`config.mk`:
```
export PLATFORM = ihp-sg13g2
export DESIGN_NAME = cdc_req_pacer
export DESIGN_NICKNAME = d
export VERILOG_FILES = /design/src/rtl/cdc_pkg.sv /design/src/rtl/cdc_req_fifo.sv /design/src/rtl/cdc_req_pacer.sv
export SDC_FILE = /design/constraint.sdc
export NUM_CORES = 1
export LEC_CHECK = 0
export BUFFER_PORTS_ARGS = -buffer_cell sg13g2_buf_4
export CORE_ASPECT_RATIO = 0.75
export CORE_UTILIZATION = 45
export CTS_CLUSTER_SIZE = 4
export DETAILED_ROUTE_END_ITERATION = 7
export PLACE_DENSITY_LB_ADDON = 0.05
export RECOVER_POWER = 25
export SYNTH_ARGS = -nofsm -noshare
export SYNTH_HDL_FRONTEND = slang
export SYNTH_SLANG_ARGS = --single-unit
```
`constraint.sdc`:
```
create_clock -name clk_1 -period 0.9 [get_ports clk_1]
set_input_delay 0.135 -clock clk_1 [delete_from_list [all_inputs] [get_ports clk_1]]
set_output_delay 0.135 -clock clk_1 [all_outputs]
set_load 0.005 [all_outputs]
```
`src/rtl/cdc_pkg.sv`:
```
// Shared types and widths for the request pacer: FSM states, operand/result
// widths and the packed request payload carried through the FIFO.
package cdc_pkg;

    localparam int OPW  = 4;
    localparam int RESW = 8;

    typedef enum logic {
        ST_IDLE = 1'b0,
        ST_WAIT = 1'b1
    } state_t;

    typedef struct packed {
        logic            mode;
        logic [OPW-1:0]  a;
        logic [OPW-1:0]  b;
    } req_t;

endpackage

```
`src/rtl/cdc_req_fifo.sv`:
```
// Small request FIFO: power-of-two depth, wrapping pointers, explicit count.
// The head entry is visible combinationally so the pacer can register it on pop.
module cdc_req_fifo
    import cdc_pkg::*;
#(
    parameter int DEPTH = 4,
    parameter int CW    = $clog2(DEPTH + 1)
) (
    input  logic          clk_1,
    input  logic          rst_n,
    input  logic          push,
    input  req_t          push_data,
    input  logic          pop,
    output req_t          head,
    output logic [CW-1:0] count
);

    localparam int AW = $clog2(DEPTH);

    req_t          mem [DEPTH];
    logic [AW-1:0] wr_ptr_q, wr_ptr_d;
    logic [AW-1:0] rd_ptr_q, rd_ptr_d;
    logic [CW-1:0] count_q, count_d;

    // Callers guarantee push only when not full and pop only when not empty.
    always_comb begin
        wr_ptr_d = wr_ptr_q;
        rd_ptr_d = rd_ptr_q;
        count_d  = count_q;
        if (push) begin
            wr_ptr_d = wr_ptr_q + 1'b1;
        end
        if (pop) begin
            rd_ptr_d = rd_ptr_q + 1'b1;
        end
        if (push && !pop) begin
            count_d = count_q + 1'b1;
        end else if (!push && pop) begin
            count_d = count_q - 1'b1;
        end
    end

    always_ff @(posedge clk_1 or negedge rst_n) begin
        if (!rst_n) begin
            wr_ptr_q <= '0;
            rd_ptr_q <= '0;
            count_q  <= '0;
        end else begin
            wr_ptr_q <= wr_ptr_d;
            rd_ptr_q <= rd_ptr_d;
            count_q  <= count_d;
        end
    end

    always_ff @(posedge clk_1) begin
        if (push) begin
            mem[wr_ptr_q] <= push_data;
        end
    end

    assign head  = mem[rd_ptr_q];
    assign count = count_q;

endmodule

```
`src/rtl/cdc_req_pacer.sv`:
```
// Buffers incoming requests and issues them as single-cycle pulses spaced at
// least GAP clk_1 edges apart, for a downstream clock-domain-crossing stage.
module cdc_req_pacer
    import cdc_pkg::*;
#(
    parameter int DEPTH = 4,
    parameter int GAP   = 8
) (
    input  logic                         clk_1,
    input  logic                         rst_n,
    input  logic                         req_valid,
    output logic                         req_ready,
    input  logic [OPW-1:0]               req_a,
    input  logic [OPW-1:0]               req_b,
    input  logic                         req_mode,
    output logic                         iss_valid,
    output logic [OPW-1:0]               iss_a,
    output logic [OPW-1:0]               iss_b,
    output logic                         iss_mode,
    output logic [$clog2(DEPTH+1)-1:0]   fifo_count,
    output logic [RESW-1:0]              iss_total
);

    localparam int CW = $clog2(DEPTH + 1);
    localparam int GW = $clog2(GAP);

    state_t          state_q, state_d;
    logic [GW-1:0]   gap_cnt_q, gap_cnt_d;
    logic            iss_valid_q;
    req_t            iss_req_q;
    logic [RESW-1:0] iss_total_q;

    logic            push;
    logic            pop;
    req_t            push_data;
    req_t            head;
    logic [CW-1:0]   count;

    assign req_ready = (count < CW'(DEPTH));
    assign push      = req_valid && req_ready;
    assign push_data = '{mode: req_mode, a: req_a, b: req_b};

    cdc_req_fifo #(
        .DEPTH (DEPTH),
        .CW    (CW)
    ) u_fifo (
        .clk_1     (clk_1),
        .rst_n     (rst_n),
        .push      (push),
        .push_data (push_data),
        .pop       (pop),
        .head      (head),
        .count     (count)
    );

    // An issue reloads the gap counter; the next issue waits for it to reach 0.
    always_comb begin
        state_d   = state_q;
        gap_cnt_d = gap_cnt_q;
        pop       = 1'b0;
        case (state_q)
            ST_IDLE: begin
                if (count != '0) begin
                    pop       = 1'b1;
                    gap_cnt_d = GW'(GAP - 1);
                    state_d   = ST_WAIT;
                end
            end
            ST_WAIT: begin
                if (gap_cnt_q != '0) begin
                    gap_cnt_d = gap_cnt_q - 1'b1;
                end else if (count != '0) begin
                    pop       = 1'b1;
                    gap_cnt_d = GW'(GAP - 1);
                end else begin
                    state_d = ST_IDLE;
                end
            end
            default: state_d = ST_IDLE;
        endcase
    end

    always_ff @(posedge clk_1 or negedge rst_n) begin
        if (!rst_n) begin
            state_q     <= ST_IDLE;
            gap_cnt_q   <= '0;
            iss_valid_q <= 1'b0;
            iss_req_q   <= '0;
            iss_total_q <= '0;
        end else begin
            state_q     <= state_d;
            gap_cnt_q   <= gap_cnt_d;
            iss_valid_q <= pop;
            if (pop) begin
                iss_req_q   <= head;
                iss_total_q <= iss_total_q + 1'b1;
            end
        end
    end

    assign iss_valid  = iss_valid_q;
    assign iss_a      = iss_req_q.a;
    assign iss_b      = iss_req_q.b;
    assign iss_mode   = iss_req_q.mode;
    assign fifo_count = count;
    assign iss_total  = iss_total_q;

endmodule

```
==> results_dict.tcl, run 1 <==
set metrics [dict create \
    grt_pass1_wl_mm 12.55 \
    clockBufferDepth 2 \
    grt_util_metal2_pct 13.13 \
    num_vias 1760 \
    wire_per_inst_um 23.77 \
    globalRoutemetal3Util_pct 10.22 \
    netlist_area_sq_um 5133 \
    yosysWarnings 1 \
    dieArea_sq_um 20180 \
    yosys-top-cells-area "dfrbpq_1, mux2_1, mux4_1, xnor2_1, nand2_1" \
    cts_root_buf "buf_4" \
    power.density_nw_per_um2 1379 \
    setup_slack_ns -0.02070 \
    p_leak_nw 323.6 \
    ant_nets 0 \
    worst_ep_arrival_time_ns 1.12 \
    critPathCaptureType "flop" \
    setup_viol 5 \
    fp.dieH_um 127.5 \
    maxCapViolations 0 \
    worstMarginPinSlew_ns 0.2425 \
    synth.distinct_cells 29 \
    grt_max_degree 17 \
    area_growth_pct 35.21 \
    layout_commonest_cell "dfrbpq_1" \
    nets 331 \
    start_util_pct 46.04 \
    slowest_delay_ns 0.18 \
    grt-ovfl-total 0 \
    rsz0062_at_grt "yes" \
    rows 24 \
    ys_seq_elements 65 \
    ir_drop_v 0.01516 \
    die_w_um 158.3 \
    design_area_sq_um 6940 \
    crit_family "simple AND/OR/NAND/NOR gates" \
    period_needed_ns 0.9207 \
    antenna_found_initial 0 \
    portBuffers 33 \
    dp_worst_setup_slack_ns -0.1314 \
    fillers 517 \
    final_cell_mix "dfrbpq_1, mux2_1, tiehi" \
    gp_congestion 0.4954 \
    utilization_pct 62.26 \
    track_usage_pct 5.767 \
    vias_per_cell 5.301 \
    first_pass_iters 4 \
    netlist_instances 195 \
    period_share_pct 102.3 \
    hold_path.class "in2reg" \
    core_sq_um 11150 \
    worstSetupPathType "reg2reg" \
    slew_headroom_pct 90.33 \
    multi_input_area_sq_um 1858 \
    path_cells "or3_1 -> a21oi_2 -> buf_8 -> nand4_1 -> xnor2_1" \
    cts.clk_slew.worst_paths_ns 0.03 \
    slowest_stage "dfrbpq_1" \
    fin_skew_ns 0.006401 \
    synth_top_area_share_pct 62.04 \
    io_pins 34 \
    slew_violations 0 \
    violations "max-fanout violations, negative setup slack" \
    cts_tree "built" \
    cts_made_buffers 17 \
    grt_pass1_vias 1973 \
    fin_hold_ws_ns 0.1023 \
    ff_latch_area_sq_um 3190 \
    drive_gt1_share_pct 24.70 \
    synth-seq-area-share_pct 62.04 \
    drv_fanout 1 \
    hold_viol 0 \
    hpwl_mm 5.779 \
    busiest_layer "Metal2" \
    synth_top_flop_cell "dfrbpq_1" \
    taps 0 \
    drc 0 \
    insertedDiodeCount 0 \
    avgSynthCellArea_sq_um 26.32 \
    outcome "complete, but fails checks" \
    drtIter0Drc 55 \
    metal4_usage_pct 0 \
    crit_buf_inv 1 \
    synth_area_leader_cell "dfrbpq_1" \
    fmax_mhz 1086 \
    detailed_place.area_sq_um 6124 \
    cts_sinks 65 \
    finalWirelength_mm 7.892 \
    cp-start-kind "flop" \
    critPathRequiredTime_ns 1.10 \
    clock_latency_ns 0.33 \
    crit_fanout 8 \
    power.total_mw 9.568 \
    h-tree-depth 4 \
]
## cells in the mapped netlist (3+ instances only)
| master | count |
|---|---|
| inv_1 | 3 |
| and2_1 | 3 |
| xor2_1 | 3 |
| a21oi_1 | 4 |
| mux2_1 | 45 |
| xnor2_1 | 12 |
| nand3_1 | 4 |
| buf_2 | 5 |
| mux4_1 | 9 |
| nand2_1 | 8 |
| o21ai_1 | 6 |
| a22oi_1 | 3 |
| dfrbpq_1 | 65 |
| buf_1 | 3 |
| nor2_1 | 4 |
## path summary, 6_finish.rpt
kind	from	to	slack, ns	depth (start not counted)
hold / removal	req_valid	u_fifo.wr_ptr_q[0]	0.10	4
min in group asynchronous	rst_n	iss_total[3]	0.50	2
setup reg to reg	gap_cnt_q[2]	iss_total[7]	-0.02	5
hold reg to reg	iss_total[7]	iss_total[7]	0.29	1
setup / recovery	gap_cnt_q[2]	iss_total[7]	-0.02	5
max in group asynchronous	rst_n	iss_a[2]	0.09	3
## layout make-up
cell class / instances / area share, %
Clock buffer: 17 / 5.647
Clock inverter: 15 / 1.176
Inverter: 3 / 0.2614
Multi-Input combinational cell: 116 / 26.77
Sequential cell: 65 / 45.96
Tie cell: 36 / 3.765
Timing Repair Buffer: 80 / 16.42
## worst register-to-register path, delay by kind of cell (launching register included)
kind	cells	stage delay (ns)
AOI/OAI and AO/OA	1	0.09
xor gates and xnor gates	1	0.13
buffers and inverters	1	0.11
DFF	1	0.18
and+or+nand+nor	2	0.29
## repair_timing
action	CTS	global route
hold endpoints to repair	18	2
endpoints found under the setup margin	47	56
hold buffers	9	2
resized for setup	17	11
pin swaps	1	6
setup buffers	0	2
## power by group
part / switching (mW) / internal [mW] / total, mW
Clock: 0.834 / 1.39 / 2.22
Sequential: 0.325 / 5.02 / 5.34
Combinational: 0.661 / 1.34 / 2.01
## logic make-up after synthesis
group,after synthesis,share of synthesized area [%]
buffers and inverters,13,2.368
muxes,54,22.59
AOI/OAI and AO/OA,15,2.932
DFF,65,62.04
xor gates and xnor gates,15,4.242
and+or+nand+nor,32,5.691
other,1,0.1414
## through the flow
stage	setup TNS [ns]	instances
finish	-0.08400	332
global route	-1.516	332
CTS	-0.2421	328
detailed placement	-2.585	287
global placement	-2.080	287
floorplan	-0.1878	230
## layer usage
layer,share of wire [%],routed length (um),up-vias
Metal3,48,3761,6
Metal5,0,0,-
Metal1,-,-,984
Metal2,52,4070,770
Metal4,0.76,60,0
## registers in the layout, summed over array words and instances (netlist names)
name and count:
gap_cnt_q 3, iss_a 4, iss_b 4, iss_mode 1, iss_total 8, iss_valid 1, state_q 1, u_fifo.count 3
u_fifo.mem 36, u_fifo.rd_ptr_q 2, u_fifo.wr_ptr_q 2
Note: power is estimated with default switching activity, not from simulation.
==> run 2: changes to the inputs <==
- PLACE_DENSITY: unset -> 0.74
- PLACE_DENSITY_LB_ADDON: 0.05 -> unset
==> run 2 against run 1 <==
Net effect:
- the run still ends with max-fanout violations, negative setup slack unresolved
- die area unchanged
- sequential power hardly changed
- sequential share of layout area is 0.76 points lower
- power increased by 1.0%
- cell count up 3.0%
- first-iteration DRC count is 42% higher
- critical path depth is 1 higher
- worst setup slack got worse by 0.027 ns
- combinational power increased by 3%
- clock-buffer cell count is the same
==> results_dict.tcl, run 2 (synthesis gave the netlist of run 1 again) <==
set metrics [dict create \
    r2r_slack_ns -0.05 \
    ir_drop_v 0.01783 \
    grt-ovfl-total 0 \
    cts_tree "built" \
    crit_family "simple AND/OR/NAND/NOR gates" \
    slowest_delay_ns 0.21 \
    drc 0 \
    gp_congestion 0.4634 \
    sw_frac_of_total_pct 19.31 \
    insertedDiodeCount 0 \
    grt_pass1_vias 1978 \
    final_cell_mix "dfrbpq_1, mux2_1, tiehi" \
    die_w_um 158.3 \
    power.share.clock_pct 23.0 \
    taps 0 \
    track_usage_pct 5.817 \
    ff_latch_area_sq_um 3190 \
    clockBufferDepth 2 \
    top_layer_used "Metal4" \
    fp.dieH_um 127.5 \
    drtIter0Drc 78 \
    first_pass_iters 6 \
    critPathCaptureType "flop" \
    finalWirelength_mm 8.219 \
    outcome "complete, but fails checks" \
    wl_metal3_mm 3.541 \
    fin_skew_ns 0.003744 \
    critPathRequiredTime_ns 1.11 \
    violations "max-fanout violations, negative setup slack" \
    worstMarginPinSlew_ns 0.2684 \
    area_growth_pct 37.47 \
    power.density_nw_per_um2 1370 \
    slew_headroom_pct 89.30 \
    ant_nets 0 \
    cts_made_buffers 17 \
    drive_gt1_share_pct 25.15 \
    antenna_found_initial 0 \
    hold_viol 0 \
    hold_path.class "in2reg" \
    cts_root_buf "buf_4" \
    dieArea_sq_um 20180 \
    nets 341 \
    period_share_pct 105.3 \
    power_frac_comb_pct 21.6 \
    cp-start-kind "flop" \
    slew_violations 0 \
    worst_ep_arrival_time_ns 1.16 \
    vias_per_cell 5.295 \
    p_leak_nw 314.5 \
    h-tree-depth 4 \
    drv_fanout 1 \
    crit_buf_inv 2 \
    fmax_mhz 1055 \
    setup_viol 42 \
    period_needed_ns 0.9481 \
    pwr-share-seq_pct 55.4 \
    multi_input_area_sq_um 1867 \
    largest_register "u_fifo.mem" \
    cts.clk_slew.worst_paths_ns 0.03 \
    grt_pass1_wl_mm 12.63 \
    slowest_stage "dfrbpq_2" \
    dp_worst_setup_slack_ns -0.08548 \
    maxCapViolations 0 \
    core_sq_um 11150 \
    io_pins 34 \
    rows 24 \
    setup_slack_ns -0.04811 \
    hpwl_mm 5.869 \
    worstSetupPathType "reg2reg" \
    grt_max_degree 17 \
    cts_sinks 65 \
    path_cells "buf_1 -> nor2b_2 -> nand2_2 -> nor2_2 -> buf_8 -> mux2_1" \
    num_vias 1811 \
    fillers 524 \
    clock_latency_ns 0.33 \
    utilization_pct 63.30 \
    p_int_mw 7.800 \
    wire_per_inst_um 24.03 \
    portBuffers 33 \
    largest_reg_flops 36 \
    wl_metal4_um 65 \
    crit_fanout 6 \
    start_util_pct 46.04 \
    p_sw_mw 1.867 \
    rsz0062_at_grt "yes" \
    wl_metal2_mm 4.611 \
    layout_commonest_cell "dfrbpq_1" \
]
run 2: final timing paths:
check	end	startpoint	depth (start not counted)
worst min-delay path	u_fifo.wr_ptr_q[0]	req_valid	5
worst min register to register	iss_total[7]	iss_total[7]	1
worst max-delay path	u_fifo.mem[3][7]	u_fifo.count[2]	6
worst max register to register	u_fifo.mem[3][7]	u_fifo.count[2]	6
min in group asynchronous	iss_total[2]	rst_n	2
max in group asynchronous	iss_mode	rst_n	3
run 2: worst reg2reg max path, stage by stage (launching register included):
cell      delay (ns)
dfrbpq_2        0.21
buf_1           0.08
nor2b_2         0.06
nand2_2         0.08
nor2_2          0.12
buf_8           0.12
mux2_1          0.16
run 2: layer usage:
layer,track usage [%],vias to the layer above
Metal1,-,1000
Metal2,13.93,795
Metal3,9.775,16
Metal4,0,0
Metal5,0,-
run 2: final cells by class:
class / count / share of cell area, %
clock inverter: 15 / 1.157
multi-input combinational: 116 / 26.46
clock buffer: 17 / 5.554
sequential: 65 / 45.20
tie: 36 / 3.703
inverter: 3 / 0.4114
timing repair buffer: 90 / 17.51
run 2: per-stage QoR:
stage	power (mW)	area, sq um	setup TNS [ns]	instances	hold WS [ns]
finish	9.668	7056	-0.9422	342	0.1734
global route	10.08	7056	-3.696	342	0.1708
CTS	9.578	6835	-0.08713	334	-0.004559
detailed placement	7.234	6133	-2.598	292	0.2814
global placement	7.168	6133	-1.879	292	0.2807
floorplan	6.441	5401	-0.1878	230	0.2320
run 2: what timing repair did:
item	CTS	global route
hold buffers	6	5
endpoints found under the hold margin	9	15
pin swaps	3	4
endpoints found under the setup margin	57	61
setup buffers	4	3
resized for setup	16	22
run 2: power by group through the flow:
stage	clock network (mW)	logic (mW)	registers, mW
after floorplan	0	1.12	5.32
after detailed placement	0	1.87	5.37
final	2.23	2.08	5.36
after global routing	2.40	2.25	5.43
after global placement	0	1.82	5.35
after CTS	2.27	1.96	5.34
==> run 3: changes to the inputs <==
- clock period: 0.9 -> 0.8 ns (I/O delays scaled with it)
==> run 3 against run 2 <==
Net effect:
- the run still ends with max-fanout violations, negative setup slack unresolved
- largest power group unchanged
- clock power up 13%
- power up 16%
- worst setup slack worse by 0.11 ns
- critical endpoint is now iss_total[3]
- clock skew about the same
- sequential power up 12%
==> results_dict.tcl, run 3 (synthesis gave the netlist of run 1 again) <==
set metrics [dict create \
    setup_viol 63 \
    die_w_um 158.3 \
    fmax_mhz 1039 \
    largest_reg_flops 36 \
    cts_root_buf "buf_4" \
    setup_slack_ns -0.1625 \
    maxCapViolations 0 \
    critPathCaptureType "flop" \
    num_vias 1886 \
    nets 357 \
    antenna_found_initial 0 \
    finalWirelength_mm 8.456 \
    drv_fanout 1 \
    ff_latch_area_sq_um 3204 \
    rsz0062_at_grt "yes" \
    period_share_pct 120.3 \
    dp_worst_setup_slack_ns -0.1445 \
    power.total_mw 11.23 \
    vias_per_cell 5.268 \
    area_growth_pct 42.06 \
    slew_violations 0 \
    start_util_pct 46.04 \
    cts_sinks 65 \
    core_sq_um 11150 \
    p_leak_nw 305.2 \
    multi_input_area_sq_um 1867 \
    drc 0 \
    slew_headroom_pct 91.59 \
    dp_cells 299 \
    fp.dieH_um 127.5 \
    drtIter0Drc 91 \
    ant_nets 0 \
    slowest_stage "dfrbpq_2" \
    worst_ep_arrival_time_ns 1.18 \
    gp_congestion 0.4642 \
    utilization_pct 65.41 \
    track_usage_pct 6.057 \
    fin_cells 358 \
    fillers 519 \
    clock_latency_ns 0.33 \
    ir_drop_v 0.02034 \
    cts_made_buffers 17 \
    grt_pass1_vias 2083 \
    hpwl_mm 5.975 \
    violations "max-fanout violations, negative setup slack" \
    crit_family "simple AND/OR/NAND/NOR gates" \
    grt_max_degree 17 \
    drive_gt1_share_pct 28.49 \
    crit_fanout 8 \
    path_cells "or3_1 -> a21oi_2 -> buf_2 -> buf_8 -> nand3_1 -> xnor2_1" \
    dieArea_sq_um 20180 \
    cp-start-kind "flop" \
    tns_ns -5.759 \
    largest_register "u_fifo.mem" \
    fin_skew_ns 0.003743 \
    grt-ovfl-total 0 \
    worstSetupPathType "reg2reg" \
    wire_per_inst_um 23.62 \
    power.density_nw_per_um2 1540 \
    cts.clk_slew.worst_paths_ns 0.03 \
    hold_viol 0 \
    crit_buf_inv 2 \
    grt_pass1_wl_mm 13.38 \
    worstMarginPinSlew_ns 0.2109 \
    clockBufferDepth 2 \
    layout_commonest_cell "dfrbpq_1" \
    io_pins 34 \
    first_pass_iters 4 \
    final_cell_mix "dfrbpq_1, mux2_1, buf_8" \
    slowest_delay_ns 0.18 \
    portBuffers 33 \
    insertedDiodeCount 0 \
    taps 0 \
    h-tree-depth 4 \
    critPathRequiredTime_ns 1.02 \
    cts_tree "built" \
    hold_path.class "in2reg" \
    outcome "complete, but fails checks" \
    period_needed_ns 0.9625 \
    rows 24 \
]
-- run 3: changes by cell type in the layout (fill, tap and decap cells not counted) --
cell | previous run | this run
inv_8 | 1 | 0
buf_2 | 7 | 12
buf_1 | 26 | 35
dfrbpq_1 | 62 | 54
dfrbpq_2 | 3 | 11
buf_4 | 32 | 25
dlygate4sd3_1 | 11 | 10
buf_8 | 31 | 41
inv_4 | 0 | 1
-- run 3: cell type report --
type	instances	share of cell area, %
clock buffers	17	5.374
clock inverters	15	1.120
inverters	3	0.2986
multi-input cells	116	25.60
flip-flops and latches	65	43.94
tie cells	36	3.583
repair buffers	106	20.08
-- run 3: final timing paths --
check                                   from                 end  slack (ns)  cells past startpoint
worst max-delay path            gap_cnt_q[2]        iss_total[3]       -0.16                      6
worst min-delay path               req_valid  u_fifo.wr_ptr_q[0]        0.09                      4
worst max register to register  gap_cnt_q[2]        iss_total[3]       -0.16                      6
worst min register to register  iss_total[7]        iss_total[7]        0.29                      1
max in group asynchronous              rst_n  u_fifo.rd_ptr_q[0]        0.06                      3
min in group asynchronous              rst_n        gap_cnt_q[2]        0.46                      2
-- run 3: routing by layer --
| metal | up-vias | GRT usage [%] | wire [um] |
|---|---|---|---|
| Metal5 | - | 0 | 0 |
| Metal4 | 0 | 0 | 46 |
| Metal3 | 8 | 10.01 | 3770 |
| Metal2 | 841 | 14.73 | 4639 |
| Metal1 | 1037 | - | - |
-- run 3: report_power, final --
| group | internal [mW] | switching (mW) |
|---|---|---|
| clock network | 1.56 | 0.949 |
| logic | 1.84 | 0.850 |
| registers | 5.66 | 0.372 |
| total | 9.06 | 2.17 |
-- run 3: stage by stage --
| step | area (sq um) | hold WS [ns] |
|---|---|---|
| floorplan | 5485 | 0.2170 |
| global placement | 6236 | 0.2762 |
| detailed placement | 6236 | 0.2814 |
| CTS | 7149 | 0.06995 |
| global route | 7292 | 0.09270 |
| finish | 7292 | 0.09170 |
-- run 3: worst register-to-register path, stage by stage, from the launching register on --
cell,delay (ns)
dfrbpq_2,0.18
or3_1,0.18
a21oi_2,0.11
buf_2,0.11
buf_8,0.08
nand3_1,0.09
xnor2_1,0.10
-- run 3: what timing repair did --
action | in CTS | in global routing
hold endpoints to repair | 34 | 0
cloned | 0 | 0
pin swaps | 5 | 5
hold buffers | 10 | 0
endpoints found under the setup margin | 66 | 73
resized for setup | 31 | 17
setup buffers | 12 | 7
